===== src/rtl/fetch_decode_queue.sv =====
// Instruction queue between fetch and decode: absorbs in-flight fetches after a
// stall, presents {pc, instr} to decode in order, and empties on flush.
module fetch_decode_queue #(
  parameter int DEPTH = 4,
  parameter int SKID  = 2
) (
  input  logic                       clk_i,
  input  logic                       rstn_i,
  input  logic                       fetch_valid_i,
  input  logic [31:0]                fetch_instr_i,
  input  logic [31:0]                fetch_pc_i,
  output logic                       fetch_stall_o,
  input  logic                       flush_i,
  output logic                       dec_valid_o,
  output logic [31:0]                dec_instr_o,
  output logic [31:0]                dec_pc_o,
  input  logic                       dec_ready_i,
  output logic [$clog2(DEPTH+1)-1:0] count_o,
  output logic                       overflow_o
);

  localparam int PW = $clog2(DEPTH);
  localparam int CW = $clog2(DEPTH+1);

  logic [63:0]   r_mem [DEPTH];
  logic [PW-1:0] r_rd_ptr;
  logic [PW-1:0] r_wr_ptr;
  logic [CW-1:0] r_count;
  logic          r_overflow;

  logic          w_full;
  logic          w_pop;
  logic          w_push;
  logic          w_drop;
  logic [63:0]   w_head;

  // A full queue still accepts a push when the head leaves in the same cycle.
  assign w_full = (r_count == CW'(DEPTH));
  assign w_pop  = dec_valid_o & dec_ready_i & ~flush_i;
  assign w_push = fetch_valid_i & ~flush_i & (~w_full | w_pop);
  assign w_drop = fetch_valid_i & ~flush_i & w_full & ~w_pop;

  assign w_head        = r_mem[r_rd_ptr];
  assign dec_valid_o   = (r_count != '0);
  assign dec_instr_o   = dec_valid_o ? w_head[31:0]  : 32'h0;
  assign dec_pc_o      = dec_valid_o ? w_head[63:32] : 32'h0;
  assign count_o       = r_count;
  assign overflow_o    = r_overflow;
  assign fetch_stall_o = ((CW'(DEPTH) - r_count) <= CW'(SKID)) | flush_i;

  always_ff @(posedge clk_i or negedge rstn_i) begin
    if (!rstn_i) begin
      r_rd_ptr   <= '0;
      r_wr_ptr   <= '0;
      r_count    <= '0;
      r_overflow <= 1'b0;
    end else if (flush_i) begin
      r_rd_ptr   <= '0;
      r_wr_ptr   <= '0;
      r_count    <= '0;
      r_overflow <= 1'b0;
    end else begin
      if (w_push) r_wr_ptr <= r_wr_ptr + PW'(1);
      if (w_pop)  r_rd_ptr <= r_rd_ptr + PW'(1);
      r_count <= r_count + CW'(w_push) - CW'(w_pop);
      if (w_drop) r_overflow <= 1'b1;
    end
  end

  // Storage needs no reset; entries are only observed once count covers them.
  always_ff @(posedge clk_i) begin
    if (w_push) r_mem[r_wr_ptr] <= {fetch_pc_i, fetch_instr_i};
  end

endmodule


===== config.mk =====
export PLATFORM = asap7
export DESIGN_NAME = fetch_decode_queue
export DESIGN_NICKNAME = d
export VERILOG_FILES = /design/src/rtl/fetch_decode_queue.sv
export SDC_FILE = /design/constraint.sdc
export NUM_CORES = 1
export LEC_CHECK = 0
export BUFFER_PORTS_ARGS = -buffer_cell BUFx4_ASAP7_75t_R
export CAP_MARGIN = 0
export CORE_MARGIN = 1
export CORE_UTILIZATION = 33
export CORNER = TC
export DETAILED_ROUTE_END_ITERATION = 10
export GPL_TIMING_DRIVEN = 0
export MAX_ROUTING_LAYER = M5
export PLACE_DENSITY = 0.6
export SLEW_MARGIN = 10
export SYNTH_ARGS = -nofsm -noshare
export SYNTH_HDL_FRONTEND = slang
export SYNTH_SLANG_ARGS = --single-unit

===== constraint.sdc =====
# times in ps, capacitances in fF
create_clock -name clk_i -period 550 [get_ports clk_i]
set_input_delay 55 -clock clk_i [delete_from_list [all_inputs] [get_ports clk_i]]
set_output_delay 55 -clock clk_i [all_outputs]
set_load 0.5 [all_outputs]

==> impl_metrics.tcl, run 1 <==
set metrics [dict create \
    status "completed" \
    cts_buffers 17 \
    diodes 0 \
    synth_area_um2 193 \
    coreArea_um2 580 \
    io_buffers 137 \
    ys_seq_area_share_pct 40.3 \
    yosys.area.top_type "DFFHQNx1" \
    wl_mm 5.30 \
    clk_latency_ps 87 \
    peakVddDrop_v 0.00324 \
    rsz0062_at_grt "no" \
    final_nets 1803 \
    yosys-top-cells-area "DFFHQNx1 (39%), AND4x1 (10%), AO21x2 (9.3%)" \
    crit_fanout 10 \
    htreeDepth 1 \
    skew_ps 9.84 \
    die_h_um 26.2 \
    period_minus_slack_ps 426 \
    ys_ff_latch 264 \
    post_cts_resized 0 \
    synth-main-ff-cell "DFFHQNx1" \
    cts_root_buf "BUFx8" \
    synth_cell_types 31 \
    drtPass1Iterations 4 \
    yosysTopAreaCellShare_pct 38.7 \
    hold_viol_final 0 \
    end_kind "output pin" \
    postCtsSetupRepairBufs 0 \
    clockBufferDepth 3 \
    globalRouteOverflowTotal 0 \
    die_x_um 26.2 \
    dp.cells 1888 \
    path_class "reg2out" \
    cp.arrival_ps 372 \
    leakage_nw 206 \
    drv_cap 0 \
    vias 14950 \
    hp-class "in2reg" \
    wire_per_inst_um 2.76 \
    postSynthCellCount 1566 \
    final_antenna_net_count 0 \
    max_freq_mhz 2340 \
    relSlewSlack_pct 75.4 \
    num_io_pins 139 \
    grt_pass1_vias 13365 \
    grt_usage_pct 11.9 \
    die_area_um2 685 \
    grt_pass1_wl_mm 7.75 \
    startpoint_type "flip-flop" \
    start_util_pct 33.3 \
    cts_tree "done" \
    gp_congestion 0.619 \
    syn_area_per_cell_um2 0.123 \
    drive_above_1_share_pct 44.9 \
    powerDensity_mw_per_mm2 12000 \
    first_iter_violations 344 \
    ys_warn_count 1 \
    ys_async_sr_fraction_pct 3.03 \
    setup_tns_ps 0 \
    finalNonFillerCells 1920 \
    drv_slew 0 \
    crit_required_ps 495 \
    routed_via_density 7.79 \
    worst_pin_slew_ps 78.7 \
    synthToLayoutAreaGrowth_pct 13.5 \
    cts_num_sinks 264 \
    setup_violations 0 \
    grt_max_degree 22 \
    total_power_mw 2.63 \
    post-route-period-util_pct 77.5 \
    placementRows 89 \
    clk_pin_slew_ps 18 \
    drc 0 \
    post-dp-hpwl_mm 3.74 \
    postCtsHoldBufs 3 \
]
-- cells by family (layout without fill, tap and decap cells) --
group	after synthesis	count (layout)	synth area share, %
buffers and inverters	432	601	13.5
and+or+nand+nor	404	404	20.4
xor gates and xnor gates	5	5	0.416
other	1	8	0.0227
adders and majority gates	1	1	0.106
AOI/OAI and AO/OA	459	459	25.4
DFF	264	264	40.3
-- layout by cell type, fill, tap and decap left out, types with 2 or more instances in the layout --
master	n
NAND2x1	131
BUFx2	122
BUFx6f	23
XNOR2x2	4
BUFx10	2
OA21x2	131
OR4x1	64
AOI21x1	4
INVx3	2
AND4x1	194
AO21x2	176
INVx1	266
BUFx4	138
TIEHIx1	8
BUFx3	20
AO21x1	14
DFFHQNx1	256
BUFx16f	14
BUFx4f	10
OR3x1	6
OA211x2	129
AND3x1	2
DFFASRHQNx1	8
BUFx8	3
AND2x2	2
AOI211x1	2
-- sequential cells by signal (all words and copies together), names as in the netlist --
| signal | flops |
|---|---|
| r_rd_ptr | 2 |
| count_o | 3 |
| r_wr_ptr | 2 |
| overflow_o | 1 |
| r_mem | 256 |
-- critical path: stages, from the launching register on --
cell         delay (ps)
DFFASRHQNx1          54
BUFx2                27
BUFx2                41
BUFx2                52
NAND2x1              14
OA211x2              39
OA21x2               26
BUFx4                25
-- power by group --
group	leakage (nW)	switching, mW	total, mW	internal (mW)
logic	136	0.510	1.14	0.631
clock network	9.46	0.205	0.433	0.228
registers	59.6	0.106	1.06	0.953
-- final cells by class --
type	instances	area, um2
plain buffers	166	14.4
clock buffers	25	6.02
clock inverters	3	0.262
fillers	2838	361
inverters	266	11.6
multi-input cells	869	89.2
flip-flops and latches	264	77.7
well taps	178	5.19
tie cells	8	0.350
repair buffers	141	14.3
-- final timing paths --
path                                    from      endpoint  slack (ps)  cells past startpoint
worst min-delay path                 flush_i   r_wr_ptr[0]          10                      3
worst max-delay path             r_rd_ptr[0]  dec_pc_o[25]         124                      7
worst min register to register  r_mem[0][42]  r_mem[0][42]          55                      1
max in group asynchronous             rstn_i   r_rd_ptr[0]         513                      4
worst max register to register    count_o[1]    count_o[2]         233                      8
min in group asynchronous             rstn_i   r_rd_ptr[1]          16                      4
-- per-layer routing --
| metal | up-vias | wire [um] | GRT usage, % | share of wire [%] |
|---|---|---|---|---|
| M5 | 0 | 144 | 1.75 | 2.7 |
| M2 | 8244 | 2230 | 22.6 | 42 |
| M6 | 0 | 0 | - | 0 |
| M3 | 875 | 2520 | 18.3 | 48 |
| M7 | - | 0 | - | 0 |
| M1 | 5715 | - | - | - |
| M4 | 116 | 400 | 1.53 | 7.6 |
-- synthesized netlist by cell type, types with 2 or more instances --
cell / n
INVx1: 266
DFFHQNx1: 256
AND4x1: 194
AO21x2: 176
NAND2x1: 131
OA21x2: 131
OA211x2: 129
BUFx2: 116
OR4x1: 64
BUFx6f: 23
BUFx3: 20
AO21x1: 14
DFFASRHQNx1: 8
BUFx4f: 7
OR3x1: 6
AOI21x1: 4
XNOR2x2: 4
AND2x2: 2
AND3x1: 2
AOI211x1: 2
-- stage by stage --
stage               setup WS [ps]  utilization (%)  hold WS (ps)  area, um2
finish                        124             37.8          10.3        219
global route                  109             37.8          6.64        219
floorplan                     248                -          33.8        193
CTS                           120             37.7         0.838        219
global placement              217             36.6          54.5        212
detailed placement            215             36.6          54.9        212
No activity file was read; power rests on OpenSTA's default activity.
==> run 2: changes to the inputs <==
clock period = 431 ps   (was 550 ps; I/O delays follow)
==> impl_metrics.tcl, run 2 (same netlist as run 1, synthesis figures left out) <==
set metrics [dict create \
    clk_pin_slew_ps 19 \
    end_kind "output pin" \
    grt_pass1_vias 13380 \
    p_sw_share_pct 31.2 \
    num_io_pins 139 \
    final_nets 1810 \
    hold_viol_final 0 \
    die_h_um 26.2 \
    design_area_um2 220 \
    first_iter_violations 335 \
    cts_root_buf "BUFx8" \
    powerDensity_mw_per_mm2 15300 \
    wl_mm 5.30 \
    crit_fanout 10 \
    drv_slew 0 \
    clockPowerShare_pct 16.4 \
    switchingPower_mw 1.05 \
    drive_above_1_share_pct 45.2 \
    die_x_um 26.2 \
    pwr-share-comb_pct 43.3 \
    cts_buffers 17 \
    post_cts_resized 0 \
    mostFrequentLayoutCells "INVx1 (266), DFFHQNx1 (256), AND4x1 (194), AO21x2 (176), BUFx4 (138)" \
    status "completed" \
    startpoint_type "flip-flop" \
    fillers 2845 \
    drc 0 \
    reg2reg_to "count_o[2]" \
    gp_congestion 0.619 \
    io_buffers 137 \
    skew_ps 9.55 \
    leakage_nw 206 \
    routed_via_density 7.77 \
    clockBufferDepth 3 \
    coreArea_um2 580 \
    seqPwrFrac_pct 40.2 \
    rsz0062_at_grt "no" \
    post-route-period-util_pct 95.7 \
    grt_pass1_wl_mm 7.76 \
    final_antenna_net_count 0 \
    grt_usage_pct 11.9 \
    die_area_um2 685 \
    setup_tns_ps 0 \
    postCtsHoldBufs 7 \
    peakVddDrop_v 0.00416 \
    max_freq_mhz 2420 \
    rr_startpoint "count_o[1]" \
    post-dp-hpwl_mm 3.74 \
    pre_cts_slack_ps 108 \
    drv_cap 0 \
    postCtsSetupRepairBufs 0 \
    cts_num_sinks 264 \
    htreeDepth 1 \
    place_area_um2 212 \
    worst_slack_ps 18.6 \
    top_register "r_mem" \
    diodes 0 \
    clk_latency_ps 87 \
    mostFrequentLayoutCell "INVx1" \
    cp.arrival_ps 369 \
    wire_per_inst_um 2.75 \
    synthToLayoutAreaGrowth_pct 13.8 \
    crit_required_ps 388 \
    worst_pin_slew_ps 79.7 \
    post-route-util_pct 37.8 \
    period_minus_slack_ps 412 \
    setup_violations 0 \
    reg2regPathDepth 8 \
    largest_reg_flops 256 \
    globalRouteOverflowTotal 0 \
    ff2ff_setup_slack_ps 114 \
    p_int_mw 2.31 \
    grt_max_degree 22 \
    start_util_pct 33.3 \
    hp-class "in2async" \
    path_class "reg2out" \
    drtPass1Iterations 4 \
    vias 14979 \
    relSlewSlack_pct 75.1 \
    placementRows 89 \
    cts_tree "done" \
]
run 2: layer usage:
| layer | vias to the layer above | global-route usage, % | wire length [um] |
|---|---|---|---|
| M3 | 882 | 18.4 | 2530 |
| M6 | 0 | - | 0 |
| M7 | - | - | 0 |
| M2 | 8251 | 22.6 | 2230 |
| M5 | 0 | 1.75 | 141 |
| M1 | 5729 | - | - |
| M4 | 117 | 1.52 | 403 |
run 2: how the worst max path moves through the flow:
stage | start | endpoint | slack, ps | depth (start not counted)
floorplan | count_o[1] | count_o[2] | 129 | 8
global placement | r_rd_ptr[0] | dec_instr_o[0] | 110 | 7
detailed placement | r_rd_ptr[0] | dec_pc_o[25] | 108 | 7
CTS | r_rd_ptr[0] | dec_pc_o[25] | 13 | 7
global route | r_rd_ptr[0] | dec_pc_o[24] | 2 | 7
finish | r_rd_ptr[0] | dec_pc_o[25] | 19 | 7
run 2: stage by stage:
step                      hold slack [ps]  power (mW)  instances
after floorplan                      21.9        2.46       1573
after global placement               45.5        2.82       1888
after detailed placement             45.9        2.83       1888
after CTS                           0.879        3.37       1923
after global routing                0.102        3.48       1927
final                                4.12        3.36       1927
run 2: power groups by stage:
stage                     combinational, mW  clock (mW)  sequential, mW
after global placement                 1.45           0            1.38
after floorplan                        1.09           0            1.37
final                                  1.46       0.553            1.35
after detailed placement               1.45           0            1.38
after CTS                              1.46       0.558            1.35
after global routing                   1.53       0.579            1.37
run 2: layout make-up:
class	instances	area (um2)	area share, %
multi-input combinational	869	89.2	40.6
sequential	264	77.7	35.4
timing repair buffer	148	14.8	6.73
buffer	166	14.4	6.55
inverter	266	11.6	5.30
clock buffer	25	6.02	2.74
tap	178	5.19	2.36
tie	8	0.350	0.159
clock inverter	3	0.262	0.120
run 2: worst max-delay path, cell delays in order (launching register included):
cell and delay [ps]:
DFFASRHQNx1 54, BUFx2 27, BUFx2 40, BUFx2 51, NAND2x1 14, OA211x2 39, OA21x2 26, BUFx4 25
